## config.mk

```make
export PLATFORM = ihp-sg13g2
export DESIGN_NAME = mem_port_arbiter_flat
export DESIGN_NICKNAME = d
export VERILOG_FILES = /design/src/rtl/mem_port_arbiter_if.sv /design/src/rtl/mem_port_arbiter.sv /design/src/flat_wrapper.sv
export SDC_FILE = /design/constraint.sdc
export NUM_CORES = 1
export LEC_CHECK = 0
export ABC_CLOCK_PERIOD_IN_PS = 1300
export BUFFER_PORTS_ARGS = -buffer_cell sg13g2_buf_4
export CORE_ASPECT_RATIO = 1.5
export CORE_MARGIN = 20
export CORE_UTILIZATION = 45
export DETAILED_ROUTE_END_ITERATION = 6
export PLACE_DENSITY = 0.81
export SYNTH_ARGS = -nofsm -noshare
export SYNTH_HDL_FRONTEND = slang
export SYNTH_SLANG_ARGS = --single-unit
```

## constraint.sdc

```tcl
create_clock -name clock -period 1.3 [get_ports clock]
set_input_delay 0.13 -clock clock [delete_from_list [all_inputs] [get_ports clock]]
set_output_delay 0.13 -clock clock [all_outputs]
set_load 0.01 [all_outputs]
```

## src/rtl/mem_port_arbiter_if.sv

```systemverilog
// ---------------------------------------------------------------------------
// mem_port_arbiter_if
// Bundles the three buses that meet at the memory port arbiter:
//   cpu_*  : CPU datapath request/ack handshake, read data and stall
//   ext_*  : external (loader / debug host) request/ack handshake, read data
//   mem_*  : strobes, address and data towards the unified memory
//   busy   : arbiter is in the middle of an access
// Modports:
//   master : the surroundings (requesters and memory) that drive the requests
//            and mem_rdata and observe the arbiter outputs
//   slave  : the arbiter itself
// ---------------------------------------------------------------------------
interface mem_port_arbiter_if #(
  parameter int ADDR_W = 16,
  parameter int DATA_W = 16
);
  logic              cpu_req;
  logic              cpu_we;
  logic [ADDR_W-1:0] cpu_addr;
  logic [DATA_W-1:0] cpu_wdata;
  logic              cpu_ack;
  logic [DATA_W-1:0] cpu_rdata;
  logic              cpu_stall;

  logic              ext_req;
  logic              ext_we;
  logic [ADDR_W-1:0] ext_addr;
  logic [DATA_W-1:0] ext_wdata;
  logic              ext_ack;
  logic [DATA_W-1:0] ext_rdata;

  logic              mem_read;
  logic              mem_write;
  logic [ADDR_W-1:0] mem_addr;
  logic [DATA_W-1:0] mem_wdata;
  logic [DATA_W-1:0] mem_rdata;

  logic              busy;

  modport master (
    output cpu_req, cpu_we, cpu_addr, cpu_wdata,
    input  cpu_ack, cpu_rdata, cpu_stall,
    output ext_req, ext_we, ext_addr, ext_wdata,
    input  ext_ack, ext_rdata,
    input  mem_read, mem_write, mem_addr, mem_wdata,
    output mem_rdata,
    input  busy
  );

  modport slave (
    input  cpu_req, cpu_we, cpu_addr, cpu_wdata,
    output cpu_ack, cpu_rdata, cpu_stall,
    input  ext_req, ext_we, ext_addr, ext_wdata,
    output ext_ack, ext_rdata,
    output mem_read, mem_write, mem_addr, mem_wdata,
    input  mem_rdata,
    output busy
  );
endinterface

```

## src/rtl/mem_port_arbiter.sv

```systemverilog
// ---------------------------------------------------------------------------
// mem_port_arbiter
// Shares one unified memory between the CPU datapath and an external port.
// Accesses are serialised through IDLE -> ISSUE -> (WAIT) -> DONE; when both
// ports request in the same IDLE cycle the one that was not granted last wins.
// Ports:
//   clock   : system clock, rising edge
//   reset_n : asynchronous active-low reset
//   bus     : slave view of mem_port_arbiter_if (cpu_*, ext_*, mem_*, busy)
// Parameters:
//   ADDR_W, DATA_W : address / data width
//   RD_LAT         : cycles from the mem_read cycle to valid mem_rdata (>= 1)
// ---------------------------------------------------------------------------
module mem_port_arbiter #(
  parameter int ADDR_W = 16,
  parameter int DATA_W = 16,
  parameter int RD_LAT = 1
) (
  input  logic              clock,
  input  logic              reset_n,
  mem_port_arbiter_if.slave bus
);

  localparam int CNT_W = $clog2(RD_LAT + 1);
  localparam logic [CNT_W-1:0] CNT_LOAD = CNT_W'(RD_LAT);
  localparam logic [CNT_W-1:0] CNT_ONE  = CNT_W'(1);

  typedef enum logic [1:0] {IDLE, ISSUE, WAIT, DONE} state_t;
  typedef enum logic {CPU = 1'b0, EXT = 1'b1} port_t;

  state_t            state_reg, state_next;
  port_t             owner_reg, owner_next;
  port_t             last_grant_reg, last_grant_next;
  logic              we_reg, we_next;
  logic [ADDR_W-1:0] addr_reg, addr_next;
  logic [DATA_W-1:0] wdata_reg, wdata_next;
  logic [CNT_W-1:0]  cnt_reg, cnt_next;
  logic [DATA_W-1:0] cpu_rdata_reg, cpu_rdata_next;
  logic [DATA_W-1:0] ext_rdata_reg, ext_rdata_next;

  logic  grant_valid;
  port_t grant_port;

  // Round-robin pick: on a tie the port that did not win last time is served.
  always_comb begin
    grant_valid = 1'b0;
    grant_port  = CPU;
    if (bus.cpu_req && bus.ext_req) begin
      grant_valid = 1'b1;
      grant_port  = (last_grant_reg == CPU) ? EXT : CPU;
    end else if (bus.cpu_req) begin
      grant_valid = 1'b1;
      grant_port  = CPU;
    end else if (bus.ext_req) begin
      grant_valid = 1'b1;
      grant_port  = EXT;
    end
  end

  always_comb begin
    state_next      = state_reg;
    owner_next      = owner_reg;
    last_grant_next = last_grant_reg;
    we_next         = we_reg;
    addr_next       = addr_reg;
    wdata_next      = wdata_reg;
    cnt_next        = cnt_reg;
    cpu_rdata_next  = cpu_rdata_reg;
    ext_rdata_next  = ext_rdata_reg;

    unique case (state_reg)
      IDLE: begin
        // Requests are only looked at here, so the access in flight is
        // immune to anything the requesters do until it completes.
        if (grant_valid) begin
          owner_next      = grant_port;
          last_grant_next = grant_port;
          if (grant_port == CPU) begin
            we_next    = bus.cpu_we;
            addr_next  = bus.cpu_addr;
            wdata_next = bus.cpu_wdata;
          end else begin
            we_next    = bus.ext_we;
            addr_next  = bus.ext_addr;
            wdata_next = bus.ext_wdata;
          end
          state_next = ISSUE;
        end
      end
      ISSUE: begin
        if (we_reg) begin
          state_next = DONE;
        end else begin
          cnt_next   = CNT_LOAD;
          state_next = WAIT;
        end
      end
      WAIT: begin
        cnt_next = cnt_reg - CNT_ONE;
        // Count of 1 marks the cycle in which mem_rdata is valid.
        if (cnt_reg == CNT_ONE) begin
          if (owner_reg == CPU) cpu_rdata_next = bus.mem_rdata;
          else                  ext_rdata_next = bus.mem_rdata;
          state_next = DONE;
        end
      end
      DONE: begin
        state_next = IDLE;
      end
      default: begin
        state_next = IDLE;
      end
    endcase
  end

  always_ff @(posedge clock or negedge reset_n) begin
    if (!reset_n) begin
      state_reg      <= IDLE;
      owner_reg      <= CPU;
      last_grant_reg <= EXT;   // CPU wins the first tie after reset
      we_reg         <= 1'b0;
      addr_reg       <= '0;
      wdata_reg      <= '0;
      cnt_reg        <= '0;
      cpu_rdata_reg  <= '0;
      ext_rdata_reg  <= '0;
    end else begin
      state_reg      <= state_next;
      owner_reg      <= owner_next;
      last_grant_reg <= last_grant_next;
      we_reg         <= we_next;
      addr_reg       <= addr_next;
      wdata_reg      <= wdata_next;
      cnt_reg        <= cnt_next;
      cpu_rdata_reg  <= cpu_rdata_next;
      ext_rdata_reg  <= ext_rdata_next;
    end
  end

  // Strobes and acks decode straight from the state register so they drop
  // the moment reset_n goes low.
  assign bus.mem_read  = (state_reg == ISSUE) && !we_reg;
  assign bus.mem_write = (state_reg == ISSUE) &&  we_reg;
  assign bus.mem_addr  = addr_reg;
  assign bus.mem_wdata = wdata_reg;

  assign bus.cpu_ack   = (state_reg == DONE) && (owner_reg == CPU);
  assign bus.ext_ack   = (state_reg == DONE) && (owner_reg == EXT);
  assign bus.cpu_rdata = cpu_rdata_reg;
  assign bus.ext_rdata = ext_rdata_reg;
  assign bus.cpu_stall = bus.cpu_req && !bus.cpu_ack;
  assign bus.busy      = (state_reg != IDLE);

endmodule

```

## src/flat_wrapper.sv

```systemverilog
// flat-port wrapper written by rule: the top's interface ports become plain ports
module mem_port_arbiter_flat 
#(
  parameter int ADDR_W = 16,
  parameter int DATA_W = 16,
  parameter int RD_LAT = 1
)
  (clock, reset_n, bus_cpu_req, bus_cpu_we, bus_cpu_addr, bus_cpu_wdata, bus_cpu_ack, bus_cpu_rdata, bus_cpu_stall, bus_ext_req, bus_ext_we, bus_ext_addr, bus_ext_wdata, bus_ext_ack, bus_ext_rdata, bus_mem_read, bus_mem_write, bus_mem_addr, bus_mem_wdata, bus_mem_rdata, bus_busy);
  mem_port_arbiter_if #(.ADDR_W(ADDR_W), .DATA_W(DATA_W)) bus_i ();
  input  logic clock;
  input  logic reset_n;
  input wire logic [$bits(bus_i.cpu_req)-1:0] bus_cpu_req;
  input wire logic [$bits(bus_i.cpu_we)-1:0] bus_cpu_we;
  input wire logic [$bits(bus_i.cpu_addr)-1:0] bus_cpu_addr;
  input wire logic [$bits(bus_i.cpu_wdata)-1:0] bus_cpu_wdata;
  output wire logic [$bits(bus_i.cpu_ack)-1:0] bus_cpu_ack;
  output wire logic [$bits(bus_i.cpu_rdata)-1:0] bus_cpu_rdata;
  output wire logic [$bits(bus_i.cpu_stall)-1:0] bus_cpu_stall;
  input wire logic [$bits(bus_i.ext_req)-1:0] bus_ext_req;
  input wire logic [$bits(bus_i.ext_we)-1:0] bus_ext_we;
  input wire logic [$bits(bus_i.ext_addr)-1:0] bus_ext_addr;
  input wire logic [$bits(bus_i.ext_wdata)-1:0] bus_ext_wdata;
  output wire logic [$bits(bus_i.ext_ack)-1:0] bus_ext_ack;
  output wire logic [$bits(bus_i.ext_rdata)-1:0] bus_ext_rdata;
  output wire logic [$bits(bus_i.mem_read)-1:0] bus_mem_read;
  output wire logic [$bits(bus_i.mem_write)-1:0] bus_mem_write;
  output wire logic [$bits(bus_i.mem_addr)-1:0] bus_mem_addr;
  output wire logic [$bits(bus_i.mem_wdata)-1:0] bus_mem_wdata;
  input wire logic [$bits(bus_i.mem_rdata)-1:0] bus_mem_rdata;
  output wire logic [$bits(bus_i.busy)-1:0] bus_busy;
  assign bus_i.cpu_req = bus_cpu_req;
  assign bus_i.cpu_we = bus_cpu_we;
  assign bus_i.cpu_addr = bus_cpu_addr;
  assign bus_i.cpu_wdata = bus_cpu_wdata;
  assign bus_cpu_ack = bus_i.cpu_ack;
  assign bus_cpu_rdata = bus_i.cpu_rdata;
  assign bus_cpu_stall = bus_i.cpu_stall;
  assign bus_i.ext_req = bus_ext_req;
  assign bus_i.ext_we = bus_ext_we;
  assign bus_i.ext_addr = bus_ext_addr;
  assign bus_i.ext_wdata = bus_ext_wdata;
  assign bus_ext_ack = bus_i.ext_ack;
  assign bus_ext_rdata = bus_i.ext_rdata;
  assign bus_mem_read = bus_i.mem_read;
  assign bus_mem_write = bus_i.mem_write;
  assign bus_mem_addr = bus_i.mem_addr;
  assign bus_mem_wdata = bus_i.mem_wdata;
  assign bus_i.mem_rdata = bus_mem_rdata;
  assign bus_busy = bus_i.busy;
  mem_port_arbiter #(.ADDR_W(ADDR_W), .DATA_W(DATA_W), .RD_LAT(RD_LAT)) u_core (.clock(clock), .reset_n(reset_n), .bus(bus_i));
endmodule
```

Yosys cells after proc, flatten, opt, wreduce, memory -nomap -nowiden
Index checks and enable logic that the tools add are counted.

Register bits: 70. Input bits: 86. Output and inout port bits: 70. Word-level logic and storage cells: 48.

Add/subtract/negate cells: 1. Equal/unequal tests: 6. Multiplexer cells: 15. Bitwise operators: 1. Reduce and logical (&&, ||, !) cells: 16.

Operators with widths (count): 2-to-1 mux 16 bit (2); 2-to-1 mux 1 bit (9); case mux 2 bit (4 select lines) (1); logical AND 1 bit (6); AND reduction 2 bit (3); AND reduction 3 bit (2); == test 2 bit, second input constant (2); 2-to-1 mux 2 bit (2); != test 2 x 1 -> 1 bit, second input constant (2); nonzero test 2 bit (2); == test 2 x 1 -> 1 bit, second input constant (1); zero test 1 bit (2); zero test 2 bit (1); != test 2 bit, second input constant (1); case mux 1 bit (2 select lines) (1); NOT 1 bit (1); subtractor 1 bit, second input constant (1).

Logic depth before layout (Yosys ltp)
Gate-level depths: netlist (run 1).

Word-level depth: 5. Gate-level depth with buffers: 6. Mapped depth without buffers: 4.

Worst setup path before layout (run 1)
No wires, ideal clock.

Path type: register -> register. Start: register u_core.state_reg[1]. End: register u_core.cpu_rdata_reg[10], in the netlist u_core.bus.cpu_rdata[10]. Setup time: 122 ps. Arrival: 819 ps. Required time: 1178 ps. Slack: 359 ps. Stages on the path, launching flop included: 6. Path buffers: 2. Period minus slack after synthesis: 941 ps. Cells stage by stage: dfrbpq_1 > nor2b_2 > and3_1 > buf_8 > buf_16 > mux2_1.

Longest elaborated chain between the ends: 2.

Ends and longest elaborated chain: from (decl) (RTL line mem_port_arbiter.sv:31) `state_t state_reg, state_next;`; from (signal assigned) (RTL line mem_port_arbiter.sv:128) `state_reg <= state_next;`; == test 2 bit (RTL line mem_port_arbiter.sv:71) `unique case (state_reg)`; AND reduction 3 bit (no line); to (signal assigned) (RTL line mem_port_arbiter.sv:135) `cpu_rdata_reg <= cpu_rdata_next;`; to (decl) (RTL line mem_port_arbiter.sv:38) `logic [DATA_W-1:0] cpu_rdata_reg, cpu_rdata_next;`.

No other way between the ends. A chain may end at the register's enable or synchronous reset.

Final worst setup path (run 1)
Start: register u_core.state_reg[1]. End: output port bus_busy.

Longest elaborated chain between the ends: 1.

Ends and longest elaborated chain: nonzero test 2 bit (RTL line mem_port_arbiter.sv:152) `assign bus.busy = (state_reg != IDLE);`; to (decl) (RTL line flat_wrapper.sv:30) `output wire logic [$bits(bus_i.busy)-1:0] bus_busy;`.

No other way between the ends.

==> key figures, run 1 <==
Floorplanning
  • Starting density of the core: 47.26%
  • Floorplan die width: 134.9 µm
  • Number of I/O pins: 156
  • Count of standard-cell rows: 36
  • Core Box Area: between 10000 and 15000 µm²
  • Die outline area: between 20000 and 25000 µm²
  • Height of the die: approximately 180 µm
  • Tapcells: 0

Power
  • Power per Cell Area: approximately 1000 nW/µm²
  • Power Total: 10100 µW
  • Leakage: 0.2919 µW
  • Worst ir drop on vdd: 0.01363 V

Synth
  • Avg Cell Area, Syn: 20.34 µm²
  • Post-synth design cell area: 6082 µm²
  • Library cell with the highest instance count after synthesis: sg13g2_dfrbpq_1
  • Number of instances in the synthesized netlist: 299
  • Dominant cell type by area after synthesis: sg13g2_dfrbpq_1
  • Number of distinct library cells after synthesis: 25
  • Cell types occupying the most area after synthesis: sg13g2_dfrbpq_1 (56%), sg13g2_nand4_1 (12%), sg13g2_mux2_1 (6.0%)
  • Number of warning messages in the yosys log: 1
  • Synth cell count leaders: sg13g2_dfrbpq_1 (70), sg13g2_nand4_1 (66), sg13g2_o21ai_1 (37)
  • Yosys top cell area share: between 50% and 60%
  • Count of state elements after synthesis: 70
  • Proportion of synthesized chip area in sequential cells: 56.38%
  • Leading register cell type out of synthesis: sg13g2_dfrbpq_1
  • Synthesized net count: 385

Global route
  • Aggregate global routing overflow: 0
  • Largest net degree at the start of global routing: 17
  • Global-route wire length before repair: 27910 µm
  • Via count of the first global-routing pass: 3647
  • Antenna violations before repair: 0
  • Global-route usage over all layers: 10.46%

Placed design
  • Total cell area at the placement stage: 8415 µm²
  • Port buffer count: 155
  • Hpwl dp: about 13000 µm
  • Global placement routability congestion: 0.5613

CTS
  • TritonCTS clock tree: built
  • CTS Root Cell: sg13g2_buf_4
  • Deepest level of the CTS H-tree: 4
  • Num CTS Buffers: 17
  • Maximum number of buffers from clock root to sink: 2
  • Number of clock sinks: 70
  • Clock-pin slew on the worst setup and hold paths: 0.03 ns
  • Clock network latency to the later pin of the worst-skew pair: between 0.3 and 0.4 ns

Critical path
  • Worst R2R End: u_core.bus.cpu_rdata[7]$_DFFE_PN0P_
  • Maximum fanout encountered on the critical timing path: 8
  • Largest delay share family, worst path: buffers and inverters
  • Endpoint class of the critical path: output pin
  • Slowest stage cell, crit path: sg13g2_dfrbpq_1
  • Crit start category: flop
  • Largest incremental delay on the critical path: 0.26 ns
  • Sum of buffers and inverters on the critical path: 3
  • Path type of the worst setup path: reg2out
  • Worst-path cell chain: nor2_2 -> inv_4 -> buf_1 -> buf_4
  • Required time of the critical path: 1.17 ns
  • R2R Setup Slk: ~0.11 ns
  • Worst reg2reg path startpoint: u_core.state_reg[1]$_DFFE_PN0P_
  • Worst reg2reg path depth: 4
  • Arrival time at the worst endpoint: between 1 and 1.5 ns

Route
  • Vias per cell: 6.224
  • DRC: 0
  • DR WL Metal4: a little over 900 µm
  • First drt pass iteration count: 5
  • Detail Route Antenna Nets: 0
  • Number of violations reported at the end of detailed-routing iteration 0: 278
  • Routed WL: 18720 µm
  • Post-DR wirelength/cell: between 30 and 40 µm
  • Routed wire length on Metal3: 7745 µm
  • Total number of vias: 3616
  • Metal2 wire length: 10030 µm

STA
  • Actual transition at the worst max-transition pin: 0.2676 ns
  • Worst rel slew slack: 89.33%
  • Clock Skews: 0.005747 ns
  • Highest Clock Rate: ~800 MHz
  • Minimum hold slack: 0.01401 ns
  • Max-fanout violation count: 1
  • Period Utilization, post-route: a little over nine tenths
  • Final worst path period need: between 1 and 1.5 ns
  • Max-slew violation total from the final report: 0
  • Fin. Hold Viols: 0
  • Number of failing setup endpoints in the final timing report: 0

Layout
  • Share of cells above drive strength 1: 34.60%
  • Filler Cells Inserted: 479
  • P&R area growth vs syn: 64.29%
  • Antenna diode count: 0
  • Finished layout cell area: 9992 µm²
  • Number of nets in the final layout: 659

Hold path
  • Hold Path End: u_core.we_reg$_DFFE_PN0P_
  • Depth of the worst hold-timing path: 3
  • Worst hold-check path type: in2reg
  • Min-Delay Startpoint: bus_cpu_we

Flow run
  • Number of violations of the max-capacitance limit: 0

Outcome
  • Status: finished with violations
  • Failing checks: fanout limit
[layout make-up]
cell class                 count  area, µm²  share of cell area [%]
clock buffer                  17      391.9                   3.922
inverter                       2      16.33                  0.1634
multi-input combinational    194       2195                   21.97
timing repair buffer         288       3905                   39.08
sequential                    70       3429                   34.32
clock inverter                10      54.43                  0.5448
[metrics by stage]
stage	setup slack [ns]	util [%]	std cells	TNS (ns)
2_1_floorplan	0.3592	-	299	0
3_3_place_gp	0.1922	65.40	485	0
3_5_place_dp	0.1325	65.40	485	0
4_1_cts	0.01436	77.12	577	0
5_1_grt	-0.008070	77.65	581	-0.008070
6_report	0.08076	77.65	581	0
[worst register-to-register path: cells and delay by family (launching register included)]
family	cells	stage delay, ns
buffers and inverters	1	0.24
DFF	1	0.26
muxes	1	0.24
and+or+nand+nor	2	0.33
[worst max path at each step]
stage / start / endpoint / slack (ns) / depth (start not counted)
detailed placement: u_core.state_reg[1]$_DFFE_PN0P_ / u_core.bus.mem_wdata[8]$_DFFE_PN0P_ / 0.13 / 6
CTS: u_core.state_reg[1]$_DFFE_PN0P_ / bus_busy / 0.01 / 4
global route: u_core.state_reg[1]$_DFFE_PN0P_ / bus_busy / -0.008 / 4
global placement: u_core.state_reg[1]$_DFFE_PN0P_ / u_core.bus.cpu_rdata[4]$_DFFE_PN0P_ / 0.19 / 4
floorplan: u_core.state_reg[1]$_DFFE_PN0P_ / u_core.bus.cpu_rdata[10]$_DFFE_PN0P_ / 0.36 / 5
finish: u_core.state_reg[1]$_DFFE_PN0P_ / bus_busy / 0.08 / 4
[where the power goes]
| part | total [µW] | internal, µW | switching, µW |
|---|---|---|---|
| Clock | 1570 | 948 | 618 |
| Combinational | 3700 | 2070 | 1630 |
| Sequential | 4830 | 4370 | 457 |
| Total | 10100 | 7400 | 2700 |
[logic make-up (layout without fill, tap and decap cells)]
family / Yosys count / after routing / share of synthesized area (%)
and+or+nand+nor: 125 / 125 / 20.61
buffers and inverters: 35 / 317 / 7.578
muxes: 32 / 32 / 9.905
AOI/OAI and AO/OA: 37 / 37 / 5.519
DFF: 70 / 70 / 56.38
[repair_timing]
item / in CTS / in global routing
hold buffers: 65 / 4
endpoints found under the setup margin: 0 / 1
setup buffers: 0 / 0
hold endpoints to repair: 50 / 3
gates resized for setup: 0 / 1
[layout by cell type, fill, tap and decap left out]
cell,instances
sg13g2_and2_1,1
sg13g2_and3_1,2
sg13g2_buf_1,53
sg13g2_buf_2,8
sg13g2_buf_4,156
sg13g2_buf_8,19
sg13g2_dfrbpq_1,70
sg13g2_dlygate4sd3_1,69
sg13g2_inv_1,11
sg13g2_inv_4,1
sg13g2_mux2_1,20
sg13g2_mux2_2,12
sg13g2_nand2_1,5
sg13g2_nand2_2,1
sg13g2_nand2b_1,1
sg13g2_nand3_1,35
sg13g2_nand4_1,66
sg13g2_nor2_1,3
sg13g2_nor2_2,2
sg13g2_nor2b_1,4
sg13g2_nor2b_2,1
sg13g2_nor3_1,2
sg13g2_o21ai_1,37
sg13g2_or2_1,1
sg13g2_or2_2,1
[routing by layer]
layer / vias to the layer above / share of wire (%) / track usage, %
Metal5: - / 0.048 / 0
Metal4: 4 / 5.0 / 0.3198
Metal3: 152 / 41 / 14.53
Metal2: 1720 / 54 / 28.59
Metal1: 1740 / - / -
Power figures use the tool's default switching activity.
==> run 2: changes to the inputs <==
Settings changed: ABC_CLOCK_PERIOD_IN_PS 1300 to 1200.
Clock period 1.3 ns to 1.2 ns, I/O delays scaled along.
==> key figures, run 2 (synthesis gave the netlist of run 1 again) <==
Outcome
  • Status: finished with violations (unchanged)
  • Failing checks: fanout limit (unchanged)

Placed design
  • Placed Cells incl. Taps: 484 (was 485)
  • Hpwl dp: 13220 µm (was 13180 µm)
  • Global placement routability congestion: 0.5532 (was 0.5613)
  • Placement-stage worst setup slack: 0.1434 ns (was 0.1325 ns)
  • Port buffer count: 155 (unchanged)

STA
  • Worst setup margin: 0.09172 ns (was 0.08076 ns)
  • Period Utilization, post-route: just over 90%
  • Number of failing setup endpoints in the final timing report: 0 (unchanged)
  • Minimum hold slack: 0.01082 ns (was 0.01401 ns)
  • Fin. Hold Viols: 0 (unchanged)
  • Final worst path period need: roughly 1.1 ns
  • Setup TNS: 0 ns (unchanged)
  • Max-fanout violation count: 1 (unchanged)
  • Clock Skews: 0.004973 ns (was 0.005747 ns)
  • Setup repair after global routing missed its margin: no
  • Actual transition at the worst max-transition pin: 0.2224 ns (was 0.2676 ns)
  • Highest Clock Rate: 902.3 MHz
  • Max-slew violation total from the final report: 0 (unchanged)
  • Worst rel slew slack: 91.13% (was 89.33%)

Layout
  • Post-route non-filler standard cell count: 592 (was 581)
  • Antenna diode count: 0 (unchanged)
  • P&R area growth vs syn: 67.96% (was 64.29%)
  • Commonest cells after routing, fill and taps aside: sg13g2_buf_4 (157), sg13g2_dlygate4sd3_1 (81), sg13g2_dfrbpq_1 (69) (was sg13g2_buf_4 (156), sg13g2_dfrbpq_1 (70), sg13g2_dlygate4sd3_1 (69))
  • Final cell utilization of the core: 79.39% (was 77.65%)
  • Share of cells above drive strength 1: 35.30% (was 34.60%)
  • Most common library cell in the layout ignoring fill and taps: sg13g2_buf_4 (unchanged)
  • Number of nets in the final layout: 670 (was 659)

Critical path
  • Arrival time at the worst endpoint: 0.99 ns (was 1.09 ns)
  • Cell seen most often among critical-path stages: sg13g2_buf_4
  • Maximum fanout encountered on the critical timing path: 8 (unchanged)
  • Largest incremental delay on the critical path: 0.22 ns (was 0.26 ns)
  • Path type of the worst setup path: reg2out (unchanged)
  • Required time of the critical path: 1.08 ns (was 1.17 ns)
  • Slowest stage cell, crit path: sg13g2_dfrbpq_2 (was sg13g2_dfrbpq_1)
  • Crit start category: flop (unchanged)
  • Worst-path cell chain: nor2_2 -> buf_8 -> inv_4 -> buf_4 -> buf_4 (was nor2_2 -> inv_4 -> buf_1 -> buf_4)
  • Endpoint class of the critical path: output pin (unchanged)

Global route
  • Routing usage on Metal2: 29.74% (was 28.59%)
  • Aggregate global routing overflow: 0 (unchanged)
  • Most heavily used metal layer in global routing: Metal2 (unchanged)
  • Via count of the first global-routing pass: 3868 (was 3647)
  • Antenna violations before repair: 0 (unchanged)
  • Global-route wire length before repair: 29460 µm (was 27910 µm)
  • Grt Metal3 use: 14.88% (was 14.53%)
  • Global-route usage over all layers: 11.27% (was 10.46%)
  • Largest net degree at the start of global routing: 17 (unchanged)
  • Metal4 GRT Util: 2.389% (was 0.3198%)

CTS
  • # Post-CTS Setup Buffers: 0 (unchanged)
  • Deepest level of the CTS H-tree: 4 (unchanged)
  • Number of clock sinks: 70 (unchanged)
  • Num CTS Buffers: 17 (unchanged)
  • Maximum number of buffers from clock root to sink: 2 (unchanged)
  • TritonCTS clock tree: built (unchanged)
  • CTS Root Cell: sg13g2_buf_4 (unchanged)
  • Clock-pin slew on the worst setup and hold paths: 0.03 ns (about the same)
  • Clock network latency to the later pin of the worst-skew pair: 0.34 ns (was 0.32 ns)

Power
  • Worst ir drop on vdd: 0.007267 V (was 0.01363 V)
  • Power share of the combinational group: 37.3% (was 36.6%)
  • Share of total power in the clock network: 15.5% (about the same)
  • Leakage: 0.2892 µW (was 0.2919 µW)
  • Sw Share: 26.98% (was 26.75%)
  • Cell Int Power: 8079 µW (was 7396 µW)
  • Part of the power in registers: 47.1% (was 47.8%)
  • Switching component of the power: 2985 µW (was 2700 µW)
  • Power per Cell Area: 1083 nW/µm² (was 1010 nW/µm²)

Floorplanning
  • Die outline area: 24610 µm² (unchanged)
  • Core Box Area: 12870 µm² (unchanged)
  • Floorplan die width: 134.9 µm (unchanged)
  • Height of the die: 182.4 µm (unchanged)
  • Tapcells: 0 (unchanged)
  • Count of standard-cell rows: 36 (unchanged)
  • Number of I/O pins: 156 (unchanged)
  • Starting density of the core: 47.26% (unchanged)

Hold path
  • Worst hold-check path type: in2reg (unchanged)

Route
  • Detail Route Antenna Nets: 0 (unchanged)
  • DRC: 0 (unchanged)
  • First drt pass iteration count: 4 (was 5)
  • Vias per cell: 6.285 (was 6.224)
  • Total number of vias: 3721 (was 3616)
  • Routed WL: 20020 µm (was 18720 µm)
  • Post-DR wirelength/cell: 33.82 µm (was 32.22 µm)
  • Number of violations reported at the end of detailed-routing iteration 0: 273 (was 278)

Flow run
  • Number of violations of the max-capacitance limit: 0 (unchanged)
run 2: cell types whose count changed in the layout (fill, tap and decap cells not counted), sizes merged:
| cell | before | now |
|---|---|---|
| buf | 236 | 235 |
| dlygate4sd3 | 69 | 81 |
run 2: final timing paths:
path	startpoint	endpoint	slack, ns	depth (start not counted)
max	u_core.state_reg[0]$_DFFE_PN0P_	bus_busy	0.09	5
min	bus_cpu_wdata[15]	u_core.bus.mem_wdata[15]$_DFFE_PN0P_	0.01	3
max reg2reg	u_core.last_grant_reg$_DFFE_PN1P_	u_core.bus.mem_wdata[3]$_DFFE_PN0P_	0.12	5
min reg2reg	u_core.bus.ext_rdata[7]$_DFFE_PN0P_	u_core.bus.ext_rdata[7]$_DFFE_PN0P_	0.33	1
max in group asynchronous	reset_n	u_core.bus.mem_wdata[13]$_DFFE_PN0P_	0.39	4
min in group asynchronous	reset_n	u_core.bus.mem_wdata[0]$_DFFE_PN0P_	0.36	2
run 2: cell type report:
cell class / count / area (µm²)
sequential: 70 / 3431
clock buffer: 17 / 391.9
fill: 449 / 2653
timing repair buffer: 299 / 4126
inverter: 2 / 16.33
clock inverter: 10 / 54.43
multi-input combinational: 194 / 2195
run 2: per-stage QoR:
| step | cell area [µm²] | power [µW] |
|---|---|---|
| after floorplan | 6082 | 7096 |
| after CTS | 10210 | 10950 |
| after global placement | 8432 | 8906 |
| after global routing | 10220 | 11560 |
| after detailed placement | 8432 | 9032 |
| final | 10220 | 11060 |
run 2: worst max-delay path, delay by kind of cell, from the launching register on:
family / cells / cell delay (ns)
buffers and inverters: 4 / 0.37
flip-flops: 1 / 0.22
AND/OR/NAND/NOR: 1 / 0.06
run 2: metal layers:
metal / wire length [µm] / up-vias
Metal4: 1705 / 2
Metal3: 7914 / 191
Metal1: - / 1762
Metal5: 1 / -
Metal2: 10400 / 1766
run 2: power by group through the flow:
stage          Sequential [µW]  Clock, µW  Combinational [µW]
5_1_grt                   5300       1830                4430
4_1_cts                   5190       1720                4040
3_3_place_gp              5190          0                3720
3_5_place_dp              5210          0                3820
2_1_floorplan             5300          0                1790
6_report                  5220       1720                4130
run 2: timing repair:
action                                 in CTS  in global routing
setup endpoints to repair                   1                  3
resized for setup                           2                  3
hold buffers                               81                  0
endpoints found under the hold margin      67                  0
==> run 3: changes to the inputs <==
Settings changed: ABC_CLOCK_PERIOD_IN_PS 1200 to 1300, HOLD_SLACK_MARGIN set to 0.1.
Clock period 1.2 ns to 1.3 ns, I/O delays scaled along.
==> key figures, run 3 (synthesis gave the netlist of run 1 again) <==
Outcome
  • Status: finished with violations (unchanged)
  • Failing checks: fanout limit (unchanged)

Route
  • DRC: 0 (unchanged)
  • Number of violations reported at the end of detailed-routing iteration 0: 309 (was 273)
  • Routed WL: 19550 µm (was 20020 µm)
  • Detail Route Antenna Nets: 0 (unchanged)
  • First drt pass iteration count: 4 (unchanged)
  • Total number of vias: 3723 (was 3721)
  • Vias per cell: 6.247 (was 6.285)
  • Post-DR wirelength/cell: 32.81 µm (was 33.82 µm)

Placed design
  • Hpwl dp: 13180 µm (was 13220 µm)
  • Placed Cells incl. Taps: 485 (was 484)
  • Placement-stage worst setup slack: 0.1325 ns (was 0.1434 ns)
  • Port buffer count: 155 (unchanged)
  • Global placement routability congestion: 0.5613 (was 0.5532)

CTS
  • Clock network latency to the later pin of the worst-skew pair: 0.33 ns (was 0.34 ns)
  • Num CTS Buffers: 17 (unchanged)
  • # Post-CTS Setup Buffers: 0 (unchanged)
  • Maximum number of buffers from clock root to sink: 2 (unchanged)
  • CTS Root Cell: sg13g2_buf_4 (unchanged)
  • Clock-pin slew on the worst setup and hold paths: 0.03 ns (about the same)
  • Deepest level of the CTS H-tree: 4 (unchanged)
  • Number of clock sinks: 70 (unchanged)
  • TritonCTS clock tree: built (unchanged)

Floorplanning
  • Height of the die: 182.4 µm (unchanged)
  • Core Box Area: 12870 µm² (unchanged)
  • Count of standard-cell rows: 36 (unchanged)
  • Number of I/O pins: 156 (unchanged)
  • Starting density of the core: 47.26% (unchanged)
  • Tapcells: 0 (unchanged)
  • Die outline area: 24610 µm² (unchanged)
  • Floorplan die width: 134.9 µm (unchanged)

STA
  • Minimum hold slack: 0.1270 ns (was 0.01082 ns)
  • Number of failing setup endpoints in the final timing report: 0 (unchanged)
  • Max-fanout violation count: 1 (unchanged)
  • Highest Clock Rate: just over 800 MHz
  • Clock Skews: 0.005978 ns (was 0.004973 ns)
  • Period Utilization, post-route: 94.43%
  • Max-slew violation total from the final report: 0 (unchanged)
  • Worst setup margin: 0.07237 ns (was 0.09172 ns)
  • Fin. Hold Viols: 0 (unchanged)
  • Actual transition at the worst max-transition pin: 0.2739 ns (was 0.2224 ns)
  • Final worst path period need: 1.228 ns
  • Worst rel slew slack: 89.08% (was 91.13%)

Layout
  • Commonest cells after routing, fill and taps aside: sg13g2_buf_4 (156), sg13g2_dlygate4sd3_1 (84), sg13g2_dfrbpq_1 (70) (was sg13g2_buf_4 (157), sg13g2_dlygate4sd3_1 (81), sg13g2_dfrbpq_1 (69))
  • Number of nets in the final layout: 674 (was 670)
  • Post-route non-filler standard cell count: 596 (was 592)
  • Share of cells above drive strength 1: 33.72% (was 35.30%)
  • Filler Cells Inserted: 452 (was 449)
  • Antenna diode count: 0 (unchanged)
  • Final cell utilization of the core: 79.55% (was 79.39%)
  • P&R area growth vs syn: 68.32% (was 67.96%)
  • Most common library cell in the layout ignoring fill and taps: sg13g2_buf_4 (unchanged)

Critical path
  • Worst setup path endpoint: bus_busy (unchanged)
  • Arrival time at the worst endpoint: 1.10 ns (was 0.99 ns)
  • Critical Path Start: u_core.state_reg[1]$_DFFE_PN0P_ (was u_core.state_reg[0]$_DFFE_PN0P_)
  • Path type of the worst setup path: reg2out (unchanged)
  • Worst reg2reg path startpoint: u_core.state_reg[1]$_DFFE_PN0P_ (was u_core.last_grant_reg$_DFFE_PN1P_)
  • Maximum fanout encountered on the critical timing path: 8 (unchanged)
  • Worst reg2reg path depth: 4 (was 5)
  • Crit start category: flop (unchanged)
  • Endpoint class of the critical path: output pin (unchanged)
  • Worst R2R End: u_core.bus.ext_rdata[4]$_DFFE_PN0P_ (was u_core.bus.mem_wdata[3]$_DFFE_PN0P_)
  • Required time of the critical path: 1.17 ns (was 1.08 ns)
  • R2R Setup Slk: 0.12 ns (about the same)

Power
  • Power per Cell Area: 990.7 nW/µm² (was 1083 nW/µm²)
  • Leakage: 0.2848 µW (was 0.2892 µW)
  • Worst ir drop on vdd: 0.01395 V (was 0.007267 V)

Global route
  • Largest net degree at the start of global routing: 17 (unchanged)
  • Antenna violations before repair: 0 (unchanged)
  • Global-route usage over all layers: 11.13% (was 11.27%)
  • Aggregate global routing overflow: 0 (unchanged)
  • Via count of the first global-routing pass: 3831 (was 3868)
  • Global-route wire length before repair: 29580 µm (was 29460 µm)

Hold path
  • Worst hold-check path type: in2async (was in2reg)

Flow run
  • Number of violations of the max-capacitance limit: 0 (unchanged)
run 3: where the power goes:
group / total, µW / internal [µW] / switching [µW]
Sequential: 4830 / 4370 / 459
Combinational: 3740 / 2100 / 1640
Clock: 1570 / 949 / 622
run 3: repair_timing:
item                                    4_1_cts  5_1_grt
hold buffers                                 84        0
endpoints found under the setup margin        0        1
hold endpoints to repair                     66        0
resized for setup                             0        1
run 3: cell type report:
class	instances	area (µm²)	share of cell area (%)
Inverter	2	16.33	0.1595
Sequential cell	70	3429	33.50
Multi-Input combinational cell	194	2195	21.45
Timing Repair Buffer	303	4150	40.54
Clock inverter	10	54.43	0.5317
Clock buffer	17	391.9	3.828
run 3: worst max-delay path, stage by stage, from the launching register on:
cell	delay, ns
sg13g2_dfrbpq_1	0.26
sg13g2_nor2_2	0.11
sg13g2_inv_4	0.06
sg13g2_buf_1	0.18
sg13g2_buf_4	0.16
run 3: per-layer routing:
layer	share of wire [%]	vias up	wire length, µm	track usage (%)
Metal5	0	-	0	0
Metal4	7.8	0	1524	1.091
Metal3	41	185	7946	15.07
Metal2	52	1757	10080	30.15
Metal1	-	1781	-	-
run 3: metrics by stage:
step / TNS, ns / total power [µW] / instance area (µm²)
CTS: 0 / 10050 / 10230
global route: -0.008359 / 10610 / 10240
global placement: 0 / 8191 / 8415
detailed placement: 0 / 8302 / 8415
finish: 0 / 10140 / 10240
floorplan: 0 / 6550 / 6082
run 3: worst min path at each step:
| stage | startpoint | end | slack (ns) |
|---|---|---|---|
| after floorplan | reset_n | u_core.bus.cpu_rdata[0]$_DFFE_PN0P_ | 0.23 |
| after global placement | u_core.last_grant_reg$_DFFE_PN1P_ | u_core.last_grant_reg$_DFFE_PN1P_ | 0.31 |
| after detailed placement | u_core.bus.ext_rdata[1]$_DFFE_PN0P_ | u_core.bus.ext_rdata[1]$_DFFE_PN0P_ | 0.31 |
| after CTS | reset_n | u_core.bus.ext_rdata[7]$_DFFE_PN0P_ | 0.11 |
| after global routing | reset_n | u_core.bus.ext_rdata[1]$_DFFE_PN0P_ | 0.11 |
| final | reset_n | u_core.bus.ext_rdata[1]$_DFFE_PN0P_ | 0.13 |
